$ cat src/rtl/polar_pkg.sv
// Shared constants, CORDIC arctangent table and FSM state type for the
// rectangular-to-polar converter (vector_angle).
package polar_pkg;

    localparam int ITER_COUNT = 12;  // CORDIC micro-rotations, one per cycle
    localparam int ANGLE_BITS = 10;  // output angle: 1024 units per turn
    localparam int ACC_BITS   = 16;  // accumulator: 65536 units per turn
    localparam int IN_BITS    = 10;  // signed input coordinates
    localparam int DP_BITS    = 13;  // X/Y datapath width, headroom for CORDIC gain
    localparam int MAG_BITS   = 11;  // unsigned magnitude output
    localparam int GAIN_RECIP = 622; // 1024 / 1.6468, undoes the CORDIC gain
    localparam int GAIN_SHIFT = 10;

    localparam logic [ACC_BITS-1:0] HALF_TURN   = 16'd32768;
    localparam logic [ACC_BITS-1:0] ANGLE_ROUND = 16'd32;   // half an output LSB
    localparam int                  ANGLE_SHIFT = ACC_BITS - ANGLE_BITS;

    // atan(2^-i) in 65536-per-turn units; entry i sits at index i.
    localparam logic [ITER_COUNT-1:0][ACC_BITS-1:0] ATAN_TABLE = {
        16'd5,   16'd10,  16'd20,   16'd41,   16'd81,   16'd163,
        16'd326, 16'd651, 16'd1297, 16'd2555, 16'd4836, 16'd8192
    };

    typedef enum logic [1:0] {
        IDLE = 2'd0,
        PREP = 2'd1,
        ITER = 2'd2,
        OUT  = 2'd3
    } state_t;

endpackage

$ cat src/rtl/cordic_atan_rom.sv
// Combinational arctangent lookup: iteration index -> atan(2^-i) in
// accumulator units. Indices past the table return zero.
module cordic_atan_rom
    import polar_pkg::*;
(
    input  logic [3:0]          idx,
    output logic [ACC_BITS-1:0] atan
);

    // Table lookup with a zero default for unused indices.
    always_comb begin
        atan = '0;
        if (idx < 4'(ITER_COUNT)) begin
            atan = ATAN_TABLE[idx];
        end
    end

endmodule

$ cat src/rtl/vector_angle.sv
// Rectangular-to-polar converter: iterative CORDIC vectoring, one
// micro-rotation per cycle. angle_o = atan2(y, x) in 1024-per-turn units,
// matching the playfield angle used by the rotator.
// Build option: define POLAR_MAG_EN to add the mag_o port and the
// gain-corrected magnitude path.
module vector_angle
    import polar_pkg::*;
(
    input  logic                      clk,
    input  logic                      rst,
    input  logic                      start,
    input  logic signed [IN_BITS-1:0] x_i,
    input  logic signed [IN_BITS-1:0] y_i,
    output logic                      busy,
    output logic                      done,
    output logic [ANGLE_BITS-1:0]     angle_o
`ifdef POLAR_MAG_EN
    ,
    output logic [MAG_BITS-1:0]       mag_o
`endif
);

    localparam logic [3:0] LAST_ITER = 4'(ITER_COUNT - 1);

    state_t                    state;
    state_t                    state_nxt;
    logic signed [DP_BITS-1:0] x_r;
    logic signed [DP_BITS-1:0] y_r;
    logic signed [DP_BITS-1:0] x_sh;
    logic signed [DP_BITS-1:0] y_sh;
    logic signed [DP_BITS-1:0] x_nxt;
    logic signed [DP_BITS-1:0] y_nxt;
    logic [ACC_BITS-1:0]       acc_r;
    logic [ACC_BITS-1:0]       acc_nxt;
    logic [ACC_BITS-1:0]       acc_rnd;
    logic [ACC_BITS-1:0]       atan_val;
    logic [ANGLE_BITS-1:0]     angle_nxt;
    logic [3:0]                iter_cnt;
    logic                      zero_r;
    logic                      last_iter;

    cordic_atan_rom u_atan_rom (
        .idx  (iter_cnt),
        .atan (atan_val)
    );

    assign last_iter = (state == ITER) && (iter_cnt == LAST_ITER);
    assign busy      = (state != IDLE);
    assign done      = (state == OUT);

    // FSM state register.
    always_ff @(posedge clk) begin
        // NOTE: state is updated with non-blocking assignments so every register samples pre-edge values.
        if (rst) begin
            state <= IDLE;
        end else begin
            state <= state_nxt;
        end
    end

    // Next-state logic; start is only looked at in IDLE, so requests while busy are dropped.
    always_comb begin
        // NOTE: default assigned first so no path leaves state_nxt unassigned and infers a latch.
        state_nxt = state;
        case (state)
            IDLE:    if (start) state_nxt = PREP;
            PREP:    state_nxt = ITER;
            ITER:    if (last_iter) state_nxt = OUT;
            OUT:     state_nxt = IDLE;
            default: state_nxt = IDLE;
        endcase
    end

    // One micro-rotation toward y = 0, plus the rounded angle it would produce.
    always_comb begin
        x_sh = x_r >>> iter_cnt;
        y_sh = y_r >>> iter_cnt;
        if (!y_r[DP_BITS-1]) begin
            x_nxt   = x_r + y_sh;
            y_nxt   = y_r - x_sh;
            acc_nxt = acc_r + atan_val;
        end else begin
            x_nxt   = x_r - y_sh;
            y_nxt   = y_r + x_sh;
            acc_nxt = acc_r - atan_val;
        end
        // Wrapping the 16-bit sum makes a full-turn result land on 0, not 1024.
        acc_rnd   = acc_nxt + ANGLE_ROUND;
        angle_nxt = ANGLE_BITS'(acc_rnd >> ANGLE_SHIFT);
    end

`ifdef POLAR_MAG_EN
    localparam int PROD_BITS = DP_BITS + GAIN_SHIFT;

    logic [PROD_BITS-1:0] mag_prod;
    logic [PROD_BITS-1:0] mag_scaled;
    logic [MAG_BITS-1:0]  mag_nxt;

    // Gain correction of the final X, saturated to the output range.
    always_comb begin
        mag_prod   = PROD_BITS'($unsigned(x_nxt)) * PROD_BITS'(GAIN_RECIP);
        mag_scaled = mag_prod >> GAIN_SHIFT;
        if (x_nxt[DP_BITS-1]) begin
            mag_nxt = '0;
        end else if (mag_scaled > PROD_BITS'((1 << MAG_BITS) - 1)) begin
            mag_nxt = '1;
        end else begin
            mag_nxt = MAG_BITS'(mag_scaled);
        end
    end
`endif

    // Datapath: capture on start, fold into the right half-plane, iterate, publish.
    always_ff @(posedge clk) begin
        // NOTE: datapath registers are reset as well, so an aborted conversion leaves nothing stale behind.
        if (rst) begin
            x_r      <= '0;
            y_r      <= '0;
            acc_r    <= '0;
            iter_cnt <= '0;
            zero_r   <= 1'b0;
            angle_o  <= '0;
`ifdef POLAR_MAG_EN
            mag_o    <= '0;
`endif
        end else begin
            case (state)
                IDLE: begin
                    if (start) begin
                        x_r <= {{(DP_BITS-IN_BITS){x_i[IN_BITS-1]}}, x_i};
                        y_r <= {{(DP_BITS-IN_BITS){y_i[IN_BITS-1]}}, y_i};
                    end
                end
                PREP: begin
                    zero_r   <= (x_r == '0) && (y_r == '0);
                    iter_cnt <= '0;
                    // Left half-plane: rotate by a half turn first so CORDIC converges.
                    if (x_r[DP_BITS-1]) begin
                        x_r   <= -x_r;
                        y_r   <= -y_r;
                        acc_r <= HALF_TURN;
                    end else begin
                        acc_r <= '0;
                    end
                end
                ITER: begin
                    x_r      <= x_nxt;
                    y_r      <= y_nxt;
                    acc_r    <= acc_nxt;
                    iter_cnt <= iter_cnt + 4'd1;
                    if (last_iter) begin
                        angle_o <= zero_r ? '0 : angle_nxt;
`ifdef POLAR_MAG_EN
                        mag_o   <= zero_r ? '0 : mag_nxt;
`endif
                    end
                end
                default: ;
            endcase
        end
    end

endmodule

$ cat config.mk
export PLATFORM = ihp-sg13g2
export DESIGN_NAME = vector_angle
export DESIGN_NICKNAME = d
export VERILOG_FILES = /design/src/rtl/polar_pkg.sv /design/src/rtl/cordic_atan_rom.sv /design/src/rtl/vector_angle.sv
export SDC_FILE = /design/constraint.sdc
export NUM_CORES = 1
export LEC_CHECK = 0
export ABC_AREA = 1
export ABC_CLOCK_PERIOD_IN_PS = 2900
export BUFFER_PORTS_ARGS = -buffer_cell sg13g2_buf_2
export CAP_MARGIN = 20
export CORE_AREA = 25 25 199 219
export DETAILED_ROUTE_END_ITERATION = 7
export DIE_AREA = 0 0 224 244
export GPL_ROUTABILITY_DRIVEN = 0
export PLACE_DENSITY = 0.52
export SYNTH_ARGS = -nofsm -noshare
export SYNTH_HDL_FRONTEND = slang
export SYNTH_SLANG_ARGS = --single-unit
$ cat constraint.sdc
create_clock -name clk -period 2.9 [get_ports clk]
set_clock_uncertainty 0.05 [all_clocks]
set_input_delay 0.58 -clock clk [delete_from_list [all_inputs] [get_ports clk]]
set_output_delay 0.58 -clock clk [all_outputs]
set_load 0.005 [all_outputs]
* Yosys cells after proc, flatten, opt, wreduce, memory -nomap -nowiden *
Memories as Yosys holds them, arrays and structs flattened. A register that Yosys moved wholly into a read port is not among the register bits.
Cells that the tools add are included.

word-level totals
  ROM bits = 256
  input port bits = 23
  output and inout port bits = 12
  memories = 1
  register bits after elaboration = 59
  word-level logic and storage cells = 62

operators by class
  reduce and logical (&&, ||, !) cells = 12
  $lt $le $gt $ge = 2
  equality and inequality tests = 7
  $add $sub $neg = 10
  shift-type cells = 2
  mux-type cells = 20

memory list
  memory           words  width  read ports  clocked after memory_dff  wr ports  line                   text
  (no name shown)  16     16     1           1                         0         cordic_atan_rom.sv:14  atan = ATAN_TABLE[idx];

operators by type and width
  kind                                                number
  two-way mux 13 bit                                  6
  case mux 13 bit (3 select lines)                    2
  two-way mux 16 bit                                  4
  case mux 16 bit (2 select lines)                    1
  adder 13 bit                                        2
  zero test 13 bit                                    2
  negation 13 bit                                     2
  >>> shifter 13 x 4 -> 13 bit                        2
  subtractor 13 bit                                   2
  adder 16 bit                                        1
  adder 16 x 6 -> 16 bit, second input constant       1
  subtractor 16 bit                                   1
  two-way mux 10 bit                                  1
  two-way mux 4 bit                                   2
  case mux 2 bit (4 select lines)                     1
  case mux 4 bit (2 select lines)                     1
  inequality test 2 bit, second input constant        3
  AND reduction 2 bit                                 3
  < comparator 4 x 5 -> 1 bit, second input constant  1
  adder 4 x 1 -> 4 bit, second input constant         1
  == test 2 bit, second input constant                2
  == test 4 bit, second input constant                1
  < comparator 4 bit, second input constant           1
  two-way mux 2 bit                                   2
  6 further kinds                                     8

* Logic depth before layout (Yosys ltp) *
Gate-level depths: netlist (run 1).

  depth after elaboration = 7
  depth in mapped cells = 31
  gate-level depth less buffers = 30

* By module *
Synthesis (run 1) repeated with hierarchy kept, for this count alone.

second synthesis, totals
  cell total of the unflattened synthesis = 1116
  area total of the unflattened synthesis = 12354.0 um2

by module, submodules not included
  module           seq. area each (um2)  instances  cells each  area an instance (um2)
  vector_angle     2890.3                1          1070        11931.2
  cordic_atan_rom  0.0                   1          46          422.8

* Worst setup path before layout (run 1) *
Ideal clock, no wire load.

  kind = register -> register
  start = register iter_cnt[2]
  end = register angle_o[9]
  path buffers = 1
  stages on the path, launching flop included = 26
  arrival time = 2.149 ns
  path slack = 0.575 ns
  clock period less this slack = 2.325 ns
  cells stage by stage = dfrbpq_1 -> buf_16 -> nand2_2 -> o21ai_1 -> nand2_1 -> inv_2 -> nand3_1 -> nor2_2 -> a21o_1 -> xnor2_1 -> nor2_1 -> nor2_2 -> nand4_1 -> nand2_2 -> nand3_1 -> nand2_1 -> xor2_1 -> nand2_2 -> nand2b_2 -> inv_2 -> nand2_2 -> nor2_2 -> nand2_2 -> nand2_1 -> nand3_1 -> a21oi_1

on the way
  cells in the longest elaborated chain, start to end = 6

RTL lines
  item                                                      line                                    text
  from (decl)                                               vector_angle.sv:38                      logic [3:0] iter_cnt;
  from (signal assigned)                                    vector_angle.sv:150                     iter_cnt <= iter_cnt + 4'd1;
  < comparator 4 bit                                        cordic_atan_rom.sv:13                   if (idx < 4'(ITER_COUNT)) begin
  two-way mux 16 bit                                        cordic_atan_rom.sv:13
  adder 16 bit / subtractor 16 bit (equally long branches)  vector_angle.sv:81, vector_angle.sv:85
  two-way mux 16 bit                                        vector_angle.sv:78                      if (!y_r[DP_BITS-1]) begin
  adder 16 x 6 -> 16 bit                                    vector_angle.sv:88                      acc_rnd = acc_nxt + ANGLE_ROUND;
  two-way mux 10 bit                                        vector_angle.sv:152                     angle_o <= zero_r ? '0 : angle_nxt;
  to (signal assigned)                                      vector_angle.sv:152
  to (decl)                                                 vector_angle.sv:16                      output logic [ANGLE_BITS-1:0] angle_o

Parallel ways exist; a longest one is shown, timed or not.
A chain may end at the register's enable or synchronous reset.

* Worst setup path in the final report (run 1) *
  start = register iter_cnt[0]
  end = register x_r[12]

on the way
  cells in the longest elaborated chain, start to end = 4

RTL lines
  item                                                      line                                    text
  >>> shifter 13 x 4 -> 13 bit (*)                          vector_angle.sv:77                      y_sh = y_r >>> iter_cnt;
  adder 13 bit / subtractor 13 bit (equally long branches)  vector_angle.sv:79, vector_angle.sv:83
  two-way mux 13 bit (*)                                    vector_angle.sv:78
  case mux 13 bit (3 select lines) (*)                      vector_angle.sv:127                     case (state)
  to (signal assigned)                                      vector_angle.sv:130                     x_r <= {{(DP_BITS-IN_BITS){x_i[IN_BITS-1]}}, x_i};
  to (signal assigned)                                      vector_angle.sv:139                     x_r <= -x_r;
  to (signal assigned)                                      vector_angle.sv:147                     x_r <= x_nxt;
  to (decl)                                                 vector_angle.sv:27                      logic signed [DP_BITS-1:0] x_r;

Mark *: on every way between the ends. The rest lies on a longest branch, timed or not.

==> results.md, run 1 <==
- Status: finished, violations left
- Failing checks: fanout limit
- Final nets: ~1,300
- Via-to-Cell Ratio: 5.67
- Reported net switching power: 1.95 mW
- Synthesized area: 13,000 um^2
- Post-DP HPWL: 22,900 um
- Detailed-route DRC error count: 0
- CTS tree: done
- Max-fanout violation count: 1
- RSZ-0062 raised after global routing: yes
- Worst EP arrival: 2.85 ns
- ANT cells: 0
- Initial core utilization: 0.398
- Logic pwr share: 0.454
- Finished layout cell area: 14,900 um^2
- Mapped Cells: 1,149
- Initial antenna violation count: 0
- Max-slew violation count: 0
- Top post-synthesis cells by area: dfrbpq_1, nand2_1, nand3_1
- Setup CP Type: reg2reg
- CTS Buf Count: 17
- Syn Area/Cell: around 11 um^2
- Maximum VDD drop: about 0.0064 V
- Post-synth top area share: 0.275
- Global-route wire length before repair: 45,200 um
- Tapcell Cnt: 0
- Count of unique library cells instantiated by Yosys: 33
- Clk buf depth: 2
- Req. time, crit path: 3.01 ns
- Largest net degree at the start of global routing: 17
- Fmax: between 0.3 and 0.4 GHz
- Overflow after GRT: 0
- Fin util: 0.454
- Post-synthesis sequential area ratio: 0.275
- Io pins: 35
- Lkg Pwr: roughly 1200 nW
- Worst Setup Start Kind: flip-flop
- Actual slew at the worst max-slew pin: 0.399 ns
- Die H: about 240 um
- Metal4 wire len: 397 um
- HP Class: reg2reg
- Int Pwr: 3.32 mW
- Clock power frac: 0.232
- Number of global-route vias before repair: about 7,600
- Hold buffers post-CTS: 0
- Initial DRC Count: 386
- Seq pwr share: 0.314
- Clock latency on the worst-skew pair: 0.31 ns
- Final Power: 5.27 mW
- Post-synthesis register bit count: 73
- WL Metal2: 14,200 um
- Ys Warns: 1
- Metal3 wire len: 13,500 um
- Die W: 224 um
- Slew headroom: 0.841
- FP Rows: 50
- Placed inst area: 13,700 um^2
- Max_cap viols: 0
- Worst Path Max Fanout: 8
- Wire length per cell: 21.5 um
- Hold Vio Cnt, Final: 0
- Pwr/cell area: 355 nW/um^2
- GRT Total Usage: 0.0698
- Vias: 7,436
- Core Region: 32,700 um^2
- CTS root buffer: buf_8
- Critical path endpoint category: flip-flop
- Layout cell share with drive strength beyond 1: 0.0930
- # port buffers: 34
- TritonCTS Sinks: 73
- Remaining antenna violation count after routing: 0
- Largest area contributor in the netlist: dfrbpq_1
- Area grow syn2layout: 14.0%
- Final setup viols: 0
- Clk slew on worst S/H paths: 0.03 ns
- Period minus WS final: 2.73 ns
- Htree depth: 4
- Total wire length: 28,200 um
- Net Sw Frac: 0.369
- Top_reg_cell synth: dfrbpq_1
- Die area: 54,700 um^2
- Tcrit/Tclk final: 0.942
- Total iterations of the first detailed-routing run: 4
==> cell usage in the layout (no fill, tap or decap), drive strengths merged <==
cell,instances
nand2,277
buf,150
nand3,135
inv,133
nor2,116
a21oi,107
tiehi,73
dfrbpq,73
o21ai,55
nand2b,36
a221oi,33
xnor2,29
xor2,17
a21o,15
nor3,13
nor2b,13
a22oi,10
and2,10
nand3b,8
and3,3
or2,3
nand4,2
nor4,1
==> final timing paths <==
| kind | from | endpoint | slack, ns | cells after the start |
|---|---|---|---|---|
| worst max-delay path | iter_cnt[0] | x_r[12] | 0.17 | 22 |
| worst min-delay path | acc_r[1] | acc_r[1] | 0.25 | 2 |
| worst max register to register | iter_cnt[0] | x_r[12] | 0.17 | 22 |
| worst min register to register | acc_r[1] | acc_r[1] | 0.25 | 2 |
==> cells in the mapped netlist, types with 17 or more instances <==
cell and count:
nor2_1 107, o21ai_1 55, dfrbpq_1 73, xnor2_1 29, buf_2 17, nand2b_1 34, inv_1 120, a221oi_1 33
nand3_1 135, nand2_1 257, nand2_2 20, xor2_1 17, buf_1 36, a21oi_1 103
==> critical path, cell delays in order (launching register included) <==
cell      delay, ns
dfrbpq_2       0.22
buf_8          0.10
buf_16         0.08
nand2_1        0.05
nand3_1        0.12
nand3_1        0.09
nand3_1        0.18
nand2_2        0.09
nand3_1        0.12
nor2_2         0.10
nand3_1        0.10
nand2b_2       0.15
nand2b_2       0.13
nand3b_1       0.19
o21ai_1        0.16
nand3_1        0.11
o21ai_1        0.10
a21oi_1        0.11
nand2_1        0.06
nand2_1        0.06
nand2_1        0.04
nand3_1        0.09
a21oi_1        0.09
==> metal layers <==
metal	part of all wire	GRT usage	up-vias
Metal1	-	-	4065
Metal2	0.51	0.160	3272
Metal3	0.48	0.123	95
Metal4	0.014	0	4
Metal5	0.00071	0	-
==> area by class of cell <==
type	instances	area [um^2]
clock buffers	17	749
clock inverters	7	38.1
fillers	2150	17900
inverters	126	719
multi-input cells	883	8030
flip-flops and latches	73	3580
tie cells	73	530
repair buffers	133	1210
==> metrics by stage <==
step | setup TNS (ns) | setup slack, ns | cells | hold WS [ns]
final | 0 | 0.168 | 1312 | 0.251
after global routing | -0.0535 | -0.0535 | 1312 | 0.266
after CTS | 0 | 0.0587 | 1290 | 0.257
after detailed placement | 0 | 0.0854 | 1266 | 0.248
after global placement | 0 | 0.165 | 1266 | 0.245
after floorplan | 0 | 0.575 | 1221 | 0.230
==> logic make-up (layout without fill, tap and decap cells) <==
logic type,Yosys count,in the layout,share of synthesized area
flip-flops,73,73,0.275
buffers and inverters,192,283,0.112
other,1,73,0.000557
AND/OR/NAND/NOR,617,617,0.387
AO/OA/AOI/OAI,220,220,0.174
XOR/XNOR,46,46,0.0513
==> power by group through the flow <==
| stage | clock network [mW] | logic [mW] | registers [mW] |
|---|---|---|---|
| floorplan | 0 | 1.94 | 1.58 |
| global placement | 0 | 2.28 | 1.67 |
| detailed placement | 0 | 2.29 | 1.67 |
| CTS | 1.24 | 2.31 | 1.66 |
| global route | 1.29 | 2.73 | 1.68 |
| finish | 1.22 | 2.39 | 1.66 |
==> what timing repair did <==
item / 4_1_cts / 5_1_grt
setup buffers: 0 / 22
setup endpoints to repair: 0 / 7
resized for setup: 0 / 29
(Power assumes the default switching activity.)
==> run 2, diff against run 1 <==
==> constraint.sdc (replaced) <==
create_clock -name clk -period 2.9 [get_ports clk]
set_clock_uncertainty 0.05 [all_clocks]
set_input_delay 0 -clock clk [delete_from_list [all_inputs] [get_ports clk]]
set_output_delay 0 -clock clk [all_outputs]
set_load 0.005 [all_outputs]
==> run 2 against run 1 <==
Net effect:
- the run still ends with fanout limit unresolved
- utilization grew 1.5 points
- sequential share of layout area shrank 0.72 points
- die area is the same
- global-route usage grew 0.11 points
- count of clock-buffer cells in the layout is the same
- combinational power grew 3%
- setup slack gained 0.066 ns
- power grew 1.6%
- sequential cell count is the same
- critical path depth grew 3
- first-iteration DRC count shrank 1.0%
- hold slack lost 0.030 ns
- critical endpoint unchanged
- highest routed layer is now Metal4
==> results.md, run 2 (synthesis gave the netlist of run 1 again) <==
- Status: finished, violations left
- Failing checks: fanout limit
- Overflow after GRT: 0
- Vias: ~7,500
- Tcrit/Tclk final: 0.919
- Area grow syn2layout: 17.7%
- Period minus WS final: 2.67 ns
- Commonest non-fill, non-tap cell in the layout: nand2_1
- TritonCTS Sinks: 73
- Actual slew at the worst max-slew pin: approximately 0.46 ns
- ANT cells: 0
- CTS Buf Count: 17
- Final Power: 5.35 mW
- Slowest-stage cell, CP: dfrbpq_2
- Setup tns final: 0 ns
- Critical path endpoint category: flip-flop
- Worst Setup Start Kind: flip-flop
- Initial DRC Count: 382
- HP Start: rst
- Via-to-Cell Ratio: 5.57
- Io pins: 35
- Clock latency on the worst-skew pair: 0.30 ns
- CTS tree: done
- Layout cell share with drive strength beyond 1: 0.100
- Max_cap viols: 0
- Final nets: 1,368
- GRT Total Usage: 0.0709
- Slew headroom: 0.816
- # port buffers: 34
- Clk slew on worst S/H paths: 0.03 ns
- Clk buf depth: 2
- Most frequent cells in the layout: nand2_1, nand3_1, inv_1
- Max-fanout violation count: 1
- Worst r2r src: iter_cnt[0]
- CTS root buffer: buf_8
- Hold WS: 0.221 ns
- FP Rows: 50
- Total wire length: about 29,000 um
- Pwr/cell area: ~350 nW/um^2
- Detailed-route DRC error count: 0
- Die H: 244 um
- Tapcell Cnt: 0
- Metal4 wire len: just over 400 um
- CP most frequent cell: nand3_1
- Global-route wire length before repair: about 46,000 um
- Metal3 wire len: 13,600 um
- Crit-path max cell delay: 0.22 ns
- Req. time, crit path: about 3.0 ns
- Number of global-route vias before repair: 7,594
- Largest net degree at the start of global routing: 17
- Core Region: 32,700 um^2
- Maximum VDD drop: 0.00622 V
- Fmax: 0.375 GHz
- Worst Path Max Fanout: 8
- Htree depth: 4
- Finished layout cell area: 15,300 um^2
- Die W: 224 um
- Hold Vio Cnt, Final: 0
- Die area: 54,700 um^2
- Initial antenna violation count: 0
- Max-slew violation count: 0
- Area of the multi-input gates: 8060 um^2
- WL Metal2: 15,000 um
- Setup CP Type: reg2reg
- Lkg Pwr: 1130 nW
- Initial core utilization: 0.398
- Placed inst area: 13,700 um^2
- HP Class: in2reg
- Critical path origin: iter_cnt[0]
- Remaining antenna violation count after routing: 0
- Post-DP HPWL: 23,100 um
- Worst EP arrival: 2.79 ns
- # fillers: ~2,200
- Total iterations of the first detailed-routing run: 5
- Wire length per cell: between 20 and 25 um
- Final setup viols: 0
- Storage cell area: 3580 um^2
[run 2: cell count changes in the layout (fill, tap and decap cells not counted), moves of 2 or more]
cell,change
nor2b_1,-3
buf_2,+2
dfrbpq_1,-2
buf_1,+15
dfrbpq_2,+2
nor2b_2,+3
nand2_2,+5
dlygate4sd3_1,+22
nand2_1,-5
buf_8,+3
buf_4,-2
buf_16,-2
[run 2: what timing repair did]
action | in CTS | in global routing
endpoints found under the setup margin | 0 | 12
resized for setup | 0 | 38
setup buffers | 0 | 43
hold endpoints to repair | 33 | 0
hold buffers | 22 | 0
[run 2: final timing paths]
kind / to / slack (ns) / depth (start not counted)
worst max-delay path: x_r[12] / 0.23 / 25
worst min-delay path: iter_cnt[1] / 0.22 / 3
worst max register to register: x_r[12] / 0.23 / 25
worst min register to register: angle_o[2] / 0.25 / 2
[run 2: final cells by class]
cell class	count	area share
clock inverter	7	0.00249
inverter	126	0.0470
clock buffer	17	0.0489
tie	73	0.0346
sequential	73	0.234
timing repair buffer	171	0.108
multi-input combinational	883	0.526
[run 2: worst max-delay path: cells and delay by family (launching register included)]
family	cells	cell delay, ns
flops	1	0.22
compound gates	3	0.19
buf+inv	3	0.26
simple gates	19	1.82
[run 2: report_power, final]
| part | internal [mW] | switching (mW) | total (mW) |
|---|---|---|---|
| sequential | 1.54 | 0.118 | 1.66 |
| clock | 0.833 | 0.397 | 1.23 |
| combinational | 0.987 | 1.48 | 2.46 |
| total | 3.36 | 1.99 | 5.35 |
[run 2: per-layer routing]
metal   track usage  vias up  share of wire
Metal1            -     4145              -
Metal4            0        0          0.014
Metal5            0        -              0
Metal3        0.121       65           0.47
Metal2        0.167     3316           0.52
[run 2: stage by stage]
stage	std cells	utilization	setup WS (ns)
CTS	1307	0.454	0.0735
floorplan	1221	-	0.575
detailed placement	1261	0.419	0.0905
global placement	1261	0.419	0.155
global route	1350	0.468	-0.0477
finish	1350	0.468	0.234
==> run 3, diff against run 2 <==
--- a/config.mk
+++ b/config.mk
@@ -13,7 +13,7 @@
 export DETAILED_ROUTE_END_ITERATION = 7
 export DIE_AREA = 0 0 224 244
 export GPL_ROUTABILITY_DRIVEN = 0
-export PLACE_DENSITY = 0.52
+export PLACE_DENSITY_LB_ADDON = 0.3
 export SYNTH_ARGS = -nofsm -noshare
 export SYNTH_HDL_FRONTEND = slang
 export SYNTH_SLANG_ARGS = --single-unit
==> run 3 against run 2 <==
Net effect:
- the run still ends with fanout limit unresolved
- critical path depth is 2 lower
- combinational power fell by 5%
- sequential cell count stayed put
- critical endpoint unchanged
- count of clock-buffer cells in the layout stayed put
- cell count shrank 2.7%
- critical path type unchanged
- routed wire length is 9.7% lower
==> results.md, run 3 (synthesis gave the netlist of run 1 again) <==
- Status: finished, violations left
- Failing checks: fanout limit
- Final nets: 1,331
- RSZ-0062 raised after global routing: yes
- Fmax: 0.373 GHz
- Storage cell area: between 3000 and 4000 um^2
- Initial antenna violation count: 0
- Htree depth: 4
- Final setup viols: 0
- Detailed-route DRC error count: 0
- GRT Total Usage: 0.0646
- CP Cell Sequence: inv_8 -> buf_4 -> nand2_1 -> nand3_1 -> nand3_1 -> nand3_1 -> nand2_2 -> nand3_1 -> nor2_2 -> nand3_1 -> nand2b_2 -> nand2b_1 -> nand3b_1 -> buf_1 -> o21ai_1 -> nand3_1 -> o21ai_1 -> a21oi_1 -> nand2_1 -> nand2_1 -> nand2_1 -> nand3_1 -> a21oi_1
- Total iterations of the first detailed-routing run: 4
- Die W: 224 um
- Max-slew violation count: 0
- Number of global-route vias before repair: 7,291
- Commonest non-fill, non-tap cell in the layout: nand2_1
- Slowest-stage cell, CP: dfrbpq_2
- Hold Vio Cnt, Final: 0
- # fillers: 2,075
- Req. time, crit path: 3.03 ns
- Total wire length: 26,200 um
- Vias: around 7,400
- Buffers and inverters on the worst path: 3
- Layout cell share with drive strength beyond 1: 0.0830
- Worst Setup Start Kind: flip-flop
- Setup tns final: 0 ns
- FP Rows: 50
- Tapcell Cnt: 0
- CP most frequent cell: nand3_1
- Dpl ws: 0.108 ns
- Clk buf depth: 2
- # port buffers: 34
- Wire length per cell: approximately 20 um
- Die H: 244 um
- Die area: about 55,000 um^2
- Max-fanout violation count: 1
- Setup CP Type: reg2reg
- Tcrit/Tclk final: 0.925
- Worst Path Max Fanout: 8
- Core Region: between 30,000 and 40,000 um^2
- Global-route wire length before repair: 42,200 um
- Initial core utilization: 0.398
- TritonCTS Sinks: 73
- Area grow syn2layout: 14.4%
- CTS root buffer: buf_8
- Area of the multi-input gates: 7990 um^2
- Remaining antenna violation count after routing: 0
- Top delay family on crit path: simple AND/OR/NAND/NOR gates
- Slew headroom: 0.804
- Initial DRC Count: 376
- Overflow after GRT: 0
- Pwr/cell area: 348 nW/um^2
- Final WS setup: approximately 0.22 ns
- Most used routing layer: Metal2
- Critical path endpoint category: flip-flop
- Largest net degree at the start of global routing: 17
- Post-DP HPWL: 21,400 um
- Via-to-Cell Ratio: between 5 and 6
- Most frequent cells in the layout: nand2_1, nand3_1, inv_1
- Lkg Pwr: 1180 nW
- CTS Buf Count: 17
- CTS tree: done
- Actual slew at the worst max-slew pin: 0.491 ns
- Io pins: 35
- Placed instance count: 1,259
- Metal3 GRT Util: 0.111
- Period minus WS final: 2.68 ns
- GR Layer Usage Metal4: 0
- HP Class: in2reg
- Metal2 Usage GRT: 0.152
- Maximum VDD drop: 0.00555 V
- Layout Cells excl Fill: roughly 1,300
- ANT cells: 0
- Max_cap viols: 0
- Clock latency on the worst-skew pair: 0.30 ns
- Crit-path max cell delay: 0.24 ns
- Worst EP arrival: ~2.8 ns
- Clk slew on worst S/H paths: around 0.030 ns
[run 3: changes by cell type in the layout (fill, tap and decap cells not counted), sizes merged]
cell / delta
buf: -37
[run 3: final timing paths]
path	slack, ns	from	to	cells after the start
max reg2reg	0.22	iter_cnt[0]	x_r[12]	23
min	0.21	rst	zero_r	3
min reg2reg	0.25	angle_o[5]	angle_o[5]	2
max	0.22	iter_cnt[0]	x_r[12]	23
[run 3: through the flow]
stage | util | power (mW) | instance area, um^2 | hold WS [ns]
after floorplan | - | 3.53 | 13500 | 0.101
after global placement | 0.417 | 3.88 | 13600 | 0.162
after detailed placement | 0.417 | 3.92 | 13600 | 0.160
after CTS | 0.452 | 5.16 | 14800 | 0.215
after global routing | 0.455 | 5.58 | 14900 | 0.232
final | 0.455 | 5.19 | 14900 | 0.213
[run 3: repair_timing]
item | 4_1_cts | 5_1_grt
setup endpoints to repair | 0 | 10
setup buffers | 0 | 8
hold buffers | 22 | 0
endpoints found under the hold margin | 32 | 0
resized for setup | 0 | 16
[run 3: tightest hold or removal path, stage by stage]
cell and delay, ns:
dlygate4sd3_1 0.35, buf_2 0.12, nor2_1 0.05
[run 3: report_power, final]
group          switching (mW)  internal [mW]  total (mW)
Clock                   0.367          0.832        1.20
Combinational            1.42          0.913        2.33
Sequential              0.116           1.54        1.66
[run 3: cell type report]
| cell class | instances | area share |
|---|---|---|
| flip-flops and latches | 73 | 0.240 |
| clock inverters | 7 | 0.00256 |
| multi-input cells | 883 | 0.537 |
| tie cells | 73 | 0.0356 |
| repair buffers | 134 | 0.0865 |
| clock buffers | 17 | 0.0503 |
| inverters | 126 | 0.0482 |
[run 3: layer usage]
metal	wire (um)	vias to the layer above	part of all wire
Metal1	-	4064	-
Metal5	0	-	0
Metal3	12500	96	0.48
Metal4	575	0	0.022
Metal2	13100	3250	0.50
